### src/rtl/rst_sequencer.sv
// Power-on / re-arm reset sequencer: qualifies PLL lock, holds reset, then
// releases NCH active-high reset domains one at a time with a fixed gap.
`timescale 1ns/1ps
module rst_sequencer #(
   parameter int unsigned     NCH       = 3,
   parameter int unsigned     CNTW      = 22,
   parameter logic [CNTW-1:0] HOLD      = CNTW'(22'h3fffff),
   parameter logic [CNTW-1:0] STEP      = CNTW'(255),
   parameter int unsigned     LOCK_FILT = 4
) (
   input  logic           clk,
   input  logic           reset,
   input  logic           pll_lock,
   input  logic           sw_rst,
   output logic [NCH-1:0] rst_out,
   output logic           ready,
   output logic [1:0]     state,
   output logic [1:0]     cause
);

   localparam int unsigned FW = $clog2(LOCK_FILT + 1);
   localparam int unsigned IW = (NCH > 1) ? $clog2(NCH) : 1;
   localparam logic [FW-1:0] FILT_LAST = FW'(LOCK_FILT - 1);
   localparam logic [IW-1:0] IDX_LAST  = IW'(NCH - 1);

   typedef enum logic [1:0] {
      ST_WAIT_LOCK = 2'd0,
      ST_HOLD      = 2'd1,
      ST_RELEASE   = 2'd2,
      ST_RUN       = 2'd3
   } state_e;

   typedef enum logic [1:0] {
      CAUSE_POR  = 2'd0,
      CAUSE_LOCK = 2'd1,
      CAUSE_SW   = 2'd2
   } cause_e;

   state_e          state_q, state_d;
   cause_e          cause_q, cause_d;
   logic [NCH-1:0]  rst_q, rst_d;
   logic            ready_q, ready_d;
   logic [CNTW-1:0] cnt_q, cnt_d;
   logic [IW-1:0]   idx_q, idx_d;
   logic [FW-1:0]   filt_q, filt_d;
   logic            sync1_q, sync1_d;
   logic            sync2_q, sync2_d;
   logic            lock_s;

   assign lock_s = sync2_q;

   always_comb begin
      state_d = state_q;
      cause_d = cause_q;
      rst_d   = rst_q;
      ready_d = ready_q;
      cnt_d   = cnt_q;
      idx_d   = idx_q;
      filt_d  = filt_q;
      sync1_d = pll_lock;
      sync2_d = sync1_q;

      if (state_q == ST_WAIT_LOCK) begin
         if (!lock_s) begin
            filt_d = '0;
         end else if (filt_q == FILT_LAST) begin
            state_d = ST_HOLD;
            cnt_d   = HOLD;
            filt_d  = '0;
         end else begin
            filt_d = filt_q + 1'b1;
         end
      end else if (!lock_s) begin
         // lock loss outranks a concurrent software request
         state_d = ST_WAIT_LOCK;
         cause_d = CAUSE_LOCK;
         rst_d   = '1;
         ready_d = 1'b0;
         filt_d  = '0;
         cnt_d   = '0;
         idx_d   = '0;
      end else if (sw_rst) begin
         state_d = ST_HOLD;
         cause_d = CAUSE_SW;
         rst_d   = '1;
         ready_d = 1'b0;
         cnt_d   = HOLD;
         idx_d   = '0;
      end else if (state_q == ST_HOLD) begin
         if (cnt_q != '0) begin
            cnt_d = cnt_q - 1'b1;
         end else begin
            rst_d[0] = 1'b0;
            if (NCH == 1) begin
               state_d = ST_RUN;
               ready_d = 1'b1;
            end else begin
               state_d = ST_RELEASE;
               idx_d   = IW'(1);
               cnt_d   = STEP;
            end
         end
      end else if (state_q == ST_RELEASE) begin
         if (cnt_q != '0) begin
            cnt_d = cnt_q - 1'b1;
         end else begin
            for (int unsigned i = 0; i < NCH; i++) begin
               if (IW'(i) == idx_q) rst_d[i] = 1'b0;
            end
            if (idx_q == IDX_LAST) begin
               state_d = ST_RUN;
               ready_d = 1'b1;
            end else begin
               idx_d = idx_q + 1'b1;
               cnt_d = STEP;
            end
         end
      end
   end

   always_ff @(posedge clk or negedge reset) begin
      if (!reset) begin
         state_q <= ST_WAIT_LOCK;
         cause_q <= CAUSE_POR;
         rst_q   <= '1;
         ready_q <= 1'b0;
         cnt_q   <= '0;
         idx_q   <= '0;
         filt_q  <= '0;
         sync1_q <= 1'b0;
         sync2_q <= 1'b0;
      end else begin
         state_q <= state_d;
         cause_q <= cause_d;
         rst_q   <= rst_d;
         ready_q <= ready_d;
         cnt_q   <= cnt_d;
         idx_q   <= idx_d;
         filt_q  <= filt_d;
         sync1_q <= sync1_d;
         sync2_q <= sync2_d;
      end
   end

   assign rst_out = rst_q;
   assign ready   = ready_q;
   assign state   = state_q;
   assign cause   = cause_q;

endmodule

### config.mk
export PLATFORM = asap7
export DESIGN_NAME = rst_sequencer
export DESIGN_NICKNAME = d
export VERILOG_FILES = /design/src/rtl/rst_sequencer.sv
export SDC_FILE = /design/constraint.sdc
export NUM_CORES = 1
export LEC_CHECK = 0
export BUFFER_PORTS_ARGS = -buffer_cell BUFx2_ASAP7_75t_R
export CORE_MARGIN = 0.5
export CORE_UTILIZATION = 66
export CORNER = WC
export DETAILED_ROUTE_END_ITERATION = 10
export PLACE_DENSITY_LB_ADDON = 0.2
export SLEW_MARGIN = 20
export SYNTH_ARGS = -nofsm -noshare
export SYNTH_HDL_FRONTEND = slang
export SYNTH_SLANG_ARGS = --single-unit
### constraint.sdc
# times in ps, capacitances in fF
create_clock -name clk -period 1255 [get_ports clk]
set_clock_uncertainty 15 [all_clocks]
set_input_delay 251 -clock clk [delete_from_list [all_inputs] [get_ports clk]]
set_output_delay 251 -clock clk [all_outputs]
set_load 2 [all_outputs]
==> run metrics, run 1 <==
Die Width=8.32 um; cells after synthesis=around 250; Worst VDD drop=0.785 mV; # hold bufs at CTS=0; Pre-antenna DRT Iters=4; main flop type after synthesis=DFFASRHQNx1; DIE HEIGHT=8.32 um; FFs w/ async S/R, synth=100%; most numerous cell in the Yosys netlist=DFFASRHQNx1; total power=~0.00011 W; per-cell routed wire length=about 1.8 um; top post-synthesis cells by area=DFFASRHQNx1, OAI22x1, AND3x1, AO21x1, OA211x2; Post-CTS Repair Setup Buffers=0; origin of the worst min-delay path=sync1_q; flop2flop setup slack=678 ps; I/O Pins=12; gp weighted congestion=0.545; first-pass GRT wire length=between 900 and 1000 um; max-slew violations=0; leakage=~350 nW; CTS Root Cell=BUFx2; Port Buffers=11; Final HPWL DP=425 um; CP Data Required Time=between 1000 and 1500 ps; Max stage delay cell, worst path=NAND2x2; top achievable clock speed=1670 MHz; fillers=260; Rows=26; Worst setup SP type=input pin; Setup CP Type=input pin to flip-flop; CP Capture Type=flip-flop; Commonest cells post-synth=DFFASRHQNx1, AND3x1, INVx1; CTS Buf Count=5; Final ANT Viol Nets=0; CORE AREA=50.8 um^2; latest clock arrival within the worst-skew pair=around 79 ps; syn avg cell area=0.143 um^2; mapped cell area=35.3 um^2; Yosys cell types=37; synth warn=1; total vias in the final route=2575; vias per inst=7.57; Power Dens Cells=2990 nW/um^2; 1st-iter DRT viols=83; GRT Total Usage=11.3%; setup tns final=0 ps; RSZ-0062 raised after global routing=false; vias in the first global route=between 2000 and 2500; R2R Path Start=cnt_q[0]; Ant. Diodes=0; Critical Path Fanout Max=20; clock net sink count=37; worst reg2reg path endpoint=cnt_q[15]; drc violations=0; nets@finish=between 200 and 300; Synth area leader=DFFASRHQNx1; CTS tree=built; post-layout min period=600 ps; Hold Path Cell Cnt=1; clk slew on worst S/H paths=between 50 and 60 ps; Yosys reg bits=37; Max-Slew Margin vs Limit=32.4%; post-CTS sizing=0; initial core utilization=a little over two thirds; register area=14.0 um^2; Multi-input gate area=18.4 um^2; largest net degree at the start of global routing=38; total gr overflow=0; worst-case clock buffer depth=2; Max Cap Viol=0; crit path DAT=between 600 and 700 ps; Hold EP=lock_s; R2R depth=5; status=finished clean; final worst path period share=between 40% and 50%; CP Cell Sequence=BUFx2, NOR2x1, AND5x1, NAND3x1, NAND2x2, OAI22x1; CP peak stage delay=102 ps; # H-tree levels=2; worst slew pin tran=216 ps; post-synth top area share=39.7%; # setup viols final=0; share of cells above drive strength 1=25.7%; post-layout util=75.6%; register area share after synthesis=39.7%; wirelength, routed=599 um; Area Growth Syn to Fin=8.67%; final hold vios=0; worst hold path class=flip-flop to flip-flop; area of the die=69.2 um^2
## how the worst max path moves through the flow
| stage | from | to |
|---|---|---|
| final | sw_rst | cnt_q[14] |
| after global routing | sw_rst | cnt_q[14] |
| after CTS | sw_rst | cnt_q[10] |
| after detailed placement | sw_rst | cnt_q[14] |
| after global placement | sw_rst | cnt_q[9] |
| after floorplan | sw_rst | cnt_q[13] |
## placed cells by master (no fill, tap or decap), types with 2 or more instances in the layout
master	synthesis	routed
BUFx2	5	17
AND4x1	10	10
TIEHIx1	1	37
NAND2x1	11	11
OA211x2	14	14
AOI21x1	11	11
AND3x1	22	22
AND4x2	5	5
NOR2x1	7	7
AND5x1	4	4
OA21x2	11	11
NAND3x1	4	4
INVx1	21	21
AO21x1	20	20
OAI22x1	18	18
OAI21x1	3	3
AND2x2	14	14
AO32x1	2	2
OR3x1	2	2
DFFASRHQNx1	37	37
OR2x2	4	4
## area by class of cell
type	instances	area share (%)
Multi-Input combinational cell	171	48.0
Sequential cell	37	36.5
Tie cell	37	4.22
Tap cell	52	3.95
Timing Repair Buffer	13	3.00
Inverter	22	2.54
Clock buffer	7	1.60
Clock inverter	1	0.190
## registers in the layout, summed over array words and instances, names as in the netlist
name,count
rst_out,3
lock_s,1
filt_q,3
idx_q,2
cause,2
state,2
ready,1
sync1_q,1
cnt_q,22
## per-stage QoR
stage / instance area [um^2] / cells / worst slack [ps] / hold slack, ps
finish: 38.4 / 340 / 655 / 53.9
floorplan: 36.9 / 283 / 707 / 52.2
CTS: 38.0 / 338 / 660 / 54.3
global route: 38.4 / 340 / 647 / 57.7
detailed placement: 37.4 / 330 / 573 / 55.5
global placement: 37.4 / 330 / 584 / 54.3
## power by group
| group | internal [W] | leakage (nW) | switching [W] | total [W] |
|---|---|---|---|---|
| Combinational | 0.0000230 | 246 | 0.0000263 | 0.0000495 |
| Clock | 0.00000615 | 10.0 | 0.00000880 | 0.0000150 |
| Sequential | 0.0000377 | 96.6 | 0.0000126 | 0.0000504 |
## layer usage
layer,up-vias,wire [um],GRT usage (%)
M1,944,-,-
M2,1446,220,28.2
M3,169,304,22.5
M4,16,62,2.57
M5,0,12,2.24
M6,0,0,0
M7,-,0,0
## kinds of logic (layout without fill, tap and decap cells)
kind of cell    Yosys count  count (layout)  share of synthesized area [%]
other cells               1              37                          0.124
compound gates           85              85                           28.4
simple gates             85              85                           23.2
buf+inv                  38              43                           8.05
xor+xnor                  1               1                          0.454
flops                    37              37                           39.7
## worst max-delay path: cells and delay by family
family	cells	cell delay, ps
simple gates	4	294
buf+inv	1	31
compound gates	1	45
No activity file was read; power rests on OpenSTA's default activity.
==> run 2: changes to the inputs <==
--- a/config.mk
+++ b/config.mk
@@ -5,9 +5,10 @@
 export SDC_FILE = /design/constraint.sdc
 export NUM_CORES = 1
 export LEC_CHECK = 0
+export ABC_AREA = 1
 export BUFFER_PORTS_ARGS = -buffer_cell BUFx2_ASAP7_75t_R
 export CORE_MARGIN = 0.5
-export CORE_UTILIZATION = 66
+export CORE_UTILIZATION = 62
 export CORNER = WC
 export DETAILED_ROUTE_END_ITERATION = 10
 export PLACE_DENSITY_LB_ADDON = 0.2
==> constraint.sdc (replaced) <==
# times in ps, capacitances in fF
create_clock -name clk -period 590 [get_ports clk]
set_clock_uncertainty 15 [all_clocks]
set_input_delay 118 -clock clk [delete_from_list [all_inputs] [get_ports clk]]
set_output_delay 118 -clock clk [all_outputs]
set_load 2 [all_outputs]
==> run metrics, run 2 <==
status=finished clean; wirelength, routed=between 600 and 700 um; delay-heaviest family, CP=simple AND/OR/NAND/NOR gates; vias in the first global route=2472; first-pass GRT wire length=~1100 um; largest net degree at the start of global routing=22; Rows=29; DIE HEIGHT=9.07 um; max-slew violations=0; drc violations=0; Commonest cells post-synth=NAND2x1, INVx1, DFFASRHQNx1; Post-CTS Repair Setup Buffers=0; per-cell routed wire length=1.58 um; most frequent CP cell=NAND2x2; CTS tree=built; CTS Root Cell=BUFx2; M4 wire len=47 um; post-layout min period=540 ps; most numerous cell in the Yosys netlist=NAND2x1; gp weighted congestion=roughly 0.53; GRT Total Usage=11.1%; XOR/XNOR share of the synthesized area=3.18%; leakage=366 nW; latest clock arrival within the worst-skew pair=81 ps; 1st-iter DRT viols=15; syn avg cell area=0.130 um^2; # setup viols final=0; Simple-Gate Fraction of Synth Area=32.4%; Largest Register=cnt_q; mapped cell area=approximately 40 um^2; Worst VDD drop=2.55 mV; Critical Path Fanout Max=18; synth warn=1; register area share after synthesis=34.7%; Max Cap Viol=0; Max-Slew Margin vs Limit=47.3%; setup tns final=0 ps; nets@finish=between 300 and 400; clk slew on worst S/H paths=around 55 ps; CP Capture Type=flip-flop; # hold bufs at CTS=0; Sw Share=49.5%; Power Dens Cells=8570 nW/um^2; Port Buffers=11; fillers=~350; clock net sink count=37; Final ANT Viol Nets=0; Yosys reg bits=37; M2 Wirelength=262 um; most common cell after layout, fill and taps aside=NAND2x1; vias per inst=6.29; CP peak stage delay=128 ps; Yosys cell types=25; area of the die=82.3 um^2; CTS Buf Count=5; Setup CP Type=flip-flop to flip-flop; final hold vios=0; total vias in the final route=2673; post-synth top area share=a little over a third; share of cells above drive strength 1=about a fifth; combinational power share=58.9%; Ant. Diodes=0; Pre-antenna DRT Iters=2; top post-synthesis cells by area=DFFASRHQNx1, NAND2x1, OAI21x1, AOI21x1, INVx1; initial core utilization=~65%; Max stage delay cell, worst path=DFFASRHQNx1; # H-tree levels=2; uppermost layer routed=M5; CP Cell Sequence=NAND2x2, NOR2x2, NAND2x2, NOR2x2, NAND2x2, NOR2x2, AOI21x1, NAND2x2, OAI21x1; total gr overflow=0; final worst setup slack=49.7 ps; adder-cell area share of the yosys netlist=0%; most frequent cells in the layout=NAND2x1, INVx1, DFFASRHQNx1, TIEHIx1, OAI21x1; top achievable clock speed=about 1900 MHz; Worst setup SP type=flip-flop; clock share of power=7.7%; worst-case clock buffer depth=2; worst hold path class=input pin to flip-flop; Reg power frac=33.4%; Final HPWL DP=532 um; worst slew pin tran=169 ps; CP Data Required Time=622 ps; cells after synthesis=311; Hold Path Cell Cnt=1; Die Width=9.07 um; worst slack, placed=58.5 ps; CORE AREA=62.6 um^2; main flop type after synthesis=DFFASRHQNx1; Worst path depth=9; Psw=0.000191 W; M3 WL=349 um; WP buf/inv=0; I/O Pins=12; max reg flops=22; Synth area leader=DFFASRHQNx1; complex-gate fraction of the synthesized area=around 22%; largest family of logic cells by synthesized area=simple AND/OR/NAND/NOR gates; FFs w/ async S/R, synth=100%; RSZ-0062 raised after global routing=false; Area Growth Syn to Fin=11.1%; P_int=0.000194 W; R2R depth=9; final worst path period share=91.6%; post-CTS sizing=0; crit path DAT=572 ps
==> run 2: layer usage <==
metal	up-vias	global-route usage [%]
M1	1059	-
M2	1481	25.7
M3	119	23.5
M4	14	1.66
M5	0	2.97
M6	0	0
M7	-	0
==> run 2: cells by family (layout without fill, tap and decap cells) <==
logic type,after synthesis,count (layout)
other cells,1,37
buf+inv,56,76
flops,37,37
xor+xnor,8,8
compound gates,79,79
simple gates,130,130
==> run 2: worst reg2reg max path, stage delays in order, from the launching register on <==
cell and delay [ps]:
DFFASRHQNx1 128, NAND2x2 47, NOR2x2 39, NAND2x2 36, NOR2x2 28, NAND2x2 26
NOR2x2 35, AOI21x1 48, NAND2x2 70, OAI21x1 36
==> run 2: power by group through the flow <==
stage,Clock [W],Combinational [W],Sequential [W]
after floorplan,0,0.000204,0.000126
after global placement,0,0.000223,0.000130
after detailed placement,0,0.000226,0.000130
after CTS,0.0000303,0.000227,0.000129
after global routing,0.0000317,0.000238,0.000131
final,0.0000297,0.000226,0.000128
==> run 2: metrics by stage <==
| stage | hold WS [ps] | area (um^2) | util, % | total power (W) | cells |
|---|---|---|---|---|---|
| floorplan | 52.2 | 42.0 | - | 0.000330 | 347 |
| global placement | 55.8 | 44.3 | 70.7 | 0.000353 | 417 |
| detailed placement | 56.6 | 44.3 | 70.7 | 0.000356 | 417 |
| CTS | 10.4 | 44.9 | 71.7 | 0.000385 | 425 |
| global route | 4.62 | 44.9 | 71.7 | 0.000401 | 425 |
| finish | 13.4 | 44.9 | 71.7 | 0.000385 | 425 |
==> run 2: area by class of cell <==
| cell class | count | area [um^2] | share of cell area (%) |
|---|---|---|---|
| clock inverter | 2 | 0.175 | 0.390 |
| inverter | 51 | 2.25 | 5.00 |
| multi-input combinational | 217 | 23.4 | 52.1 |
| tap | 58 | 1.69 | 3.77 |
| timing repair buffer | 17 | 1.31 | 2.92 |
| sequential | 37 | 14.0 | 31.3 |
| tie | 37 | 1.62 | 3.61 |
| clock buffer | 6 | 0.437 | 0.975 |
==> run 2: path summary, 6_finish.rpt <==
path | endpoint | from | slack [ps]
worst min register to register | lock_s | sync1_q | 55
min in group asynchronous | lock_s | reset | 33
worst min-delay path | sync1_q | pll_lock | 13
max in group asynchronous | cnt_q[14] | reset | 380
worst max register to register | cnt_q[6] | cnt_q[1] | 50
worst max-delay path | cnt_q[6] | cnt_q[1] | 50
==> run 3: changes to the inputs <==
--- a/config.mk
+++ b/config.mk
@@ -8,7 +8,7 @@
 export ABC_AREA = 1
 export BUFFER_PORTS_ARGS = -buffer_cell BUFx2_ASAP7_75t_R
 export CORE_MARGIN = 0.5
-export CORE_UTILIZATION = 62
+export CORE_UTILIZATION = 50
 export CORNER = WC
 export DETAILED_ROUTE_END_ITERATION = 10
 export PLACE_DENSITY_LB_ADDON = 0.2
==> constraint.sdc (replaced) <==
# times in ps, capacitances in fF
create_clock -name clk -period 589 [get_ports clk]
set_clock_uncertainty 15 [all_clocks]
set_input_delay 117.8 -clock clk [delete_from_list [all_inputs] [get_ports clk]]
set_output_delay 117.8 -clock clk [all_outputs]
set_load 2 [all_outputs]
==> run metrics, run 3 (synthesis gave the netlist of run 2 again) <==
Max Cap Viol=0; total vias in the final route=around 2700; M4 wire len=about 35 um; gp weighted congestion=approximately 0.55; CTS Buf Count=5; 1st-iter DRT viols=23; Pre-antenna DRT Iters=3; CP Cell Sequence=NAND2x2, NOR2x2, NAND2x2, NOR2x2, NAND2x2, NOR2x2, AOI21x1, NAND2x2, OAI21x1; clk slew on worst S/H paths=58 ps; most frequent cells in the layout=NAND2x1, INVx1, DFFASRHQNx1, TIEHIx1, OAI21x1; Die Width=9.99 um; Power Dens Cells=about 8600 nW/um^2; Max stage delay cell, worst path=DFFASRHQNx1; WP buf/inv=0; status=finished clean; vias per inst=6.15; worst hold path class=input pin to flip-flop; CP startpoint=cnt_q[0]; Critical Path Fanout Max=18; # setup viols final=0; Worst setup SP type=flip-flop; post-layout util=57.0%; CP Data Required Time=623 ps; CTS tree=built; worst reg2reg path endpoint=cnt_q[5]; Largest Register=cnt_q; max reg flops=22; final hold vios=0; worst-case clock buffer depth=2; post-layout min period=545 ps; Area Growth Syn to Fin=12.1%; initial core utilization=50.9%; Max-Slew Margin vs Limit=between 40% and 50%; R2R Path Start=cnt_q[0]; RSZ-0062 raised after global routing=false; most common cell after layout, fill and taps aside=NAND2x1; final worst path period share=92.6%; GRT Total Usage=9.25%; Port Buffers=11; clock net sink count=37; Post-CTS Repair Setup Buffers=0; R2R depth=9; I/O Pins=12; M2 Wirelength=286 um; Final ANT Viol Nets=0; total gr overflow=0; max-slew violations=0; crit path DAT=580 ps; CP endpoint=cnt_q[5]; nets@finish=between 300 and 400; Rows=33; hold_ws=11.0 ps; post-CTS sizing=0; wirelength, routed=between 600 and 700 um; CTS Root Cell=BUFx2; Worst path depth=9; Setup CP Type=flip-flop to flip-flop; first-pass GRT wire length=1160 um; Final HPWL DP=547 um; Ant. Diodes=0; delay-heaviest family, CP=simple AND/OR/NAND/NOR gates; setup tns final=0 ps; DIE HEIGHT=9.99 um; CP peak stage delay=129 ps; largest net degree at the start of global routing=21; # hold bufs at CTS=0; M3 WL=roughly 360 um; top achievable clock speed=1830 MHz; CP Capture Type=flip-flop; area of the die=99.7 um^2; leakage=370 nW; latest clock arrival within the worst-skew pair=83 ps; # H-tree levels=2; Worst VDD drop=roughly 2.6 mV; per-cell routed wire length=1.60 um; CORE AREA=79.4 um^2; flop2flop setup slack=about 44 ps; worst slew pin tran=about 160 ps; share of cells above drive strength 1=20.7%; most frequent CP cell=NAND2x2; drc violations=0; vias in the first global route=2489
[run 3: cell types whose count changed in the layout (fill, tap and decap cells not counted)]
cell / delta
INVx3: -1
BUFx10: +1
INVx6: +1
BUFx6f: -1
INVx5: -1
INVx4: +1
BUFx2: +1
[run 3: worst register-to-register path, stage delays in order, from the launching register on]
cell and delay, ps:
DFFASRHQNx1 129, NAND2x2 49, NOR2x2 39, NAND2x2 38, NOR2x2 29, NAND2x2 26, NOR2x2 35, AOI21x1 48
NAND2x2 72, OAI21x1 33
[run 3: worst min path at each step]
| stage | to | cells past startpoint | from | slack [ps] |
|---|---|---|---|---|
| after floorplan | lock_s | 1 | sync1_q | 52 |
| after global placement | lock_s | 1 | sync1_q | 54 |
| after detailed placement | lock_s | 1 | sync1_q | 54 |
| after CTS | sync1_q | 1 | pll_lock | 7 |
| after global routing | sync1_q | 1 | pll_lock | 3 |
| final | sync1_q | 1 | pll_lock | 11 |
[run 3: through the flow]
stage	total power (W)	instances	cell area [um^2]	worst slack (ps)
4_1_cts	0.000392	434	45.3	36.6
2_1_floorplan	0.000331	347	42.0	82.2
3_5_place_dp	0.000356	426	44.5	49.5
5_1_grt	0.000407	434	45.3	18.3
6_report	0.000389	434	45.3	43.8
3_3_place_gp	0.000353	426	44.5	52.7
[run 3: layer usage]
metal,part of all wire [%],vias up,global-route usage [%]
M4,5.0,16,1.77
M1,-,1061,-
M2,41,1503,22.7
M7,0,-,0
M3,52,88,18.6
M5,1.7,0,2.01
M6,0,0,0
[run 3: where the power goes]
part / leakage, nW / internal (W) / switching (W) / total (W)
Sequential: 89.7 / 0.0000973 / 0.0000311 / 0.000128
Combinational: 268 / 0.0000854 / 0.000139 / 0.000225
Clock: 12.5 / 0.0000142 / 0.0000218 / 0.0000360
[run 3: layout make-up]
type | instances | area [um^2]
clock inverters | 2 | 0.204
inverters | 51 | 2.25
repair buffers | 18 | 1.31
well taps | 66 | 1.92
tie cells | 37 | 1.62
fillers | 463 | 34.1
multi-input cells | 217 | 23.4
clock buffers | 6 | 0.569
flip-flops and latches | 37 | 14.0
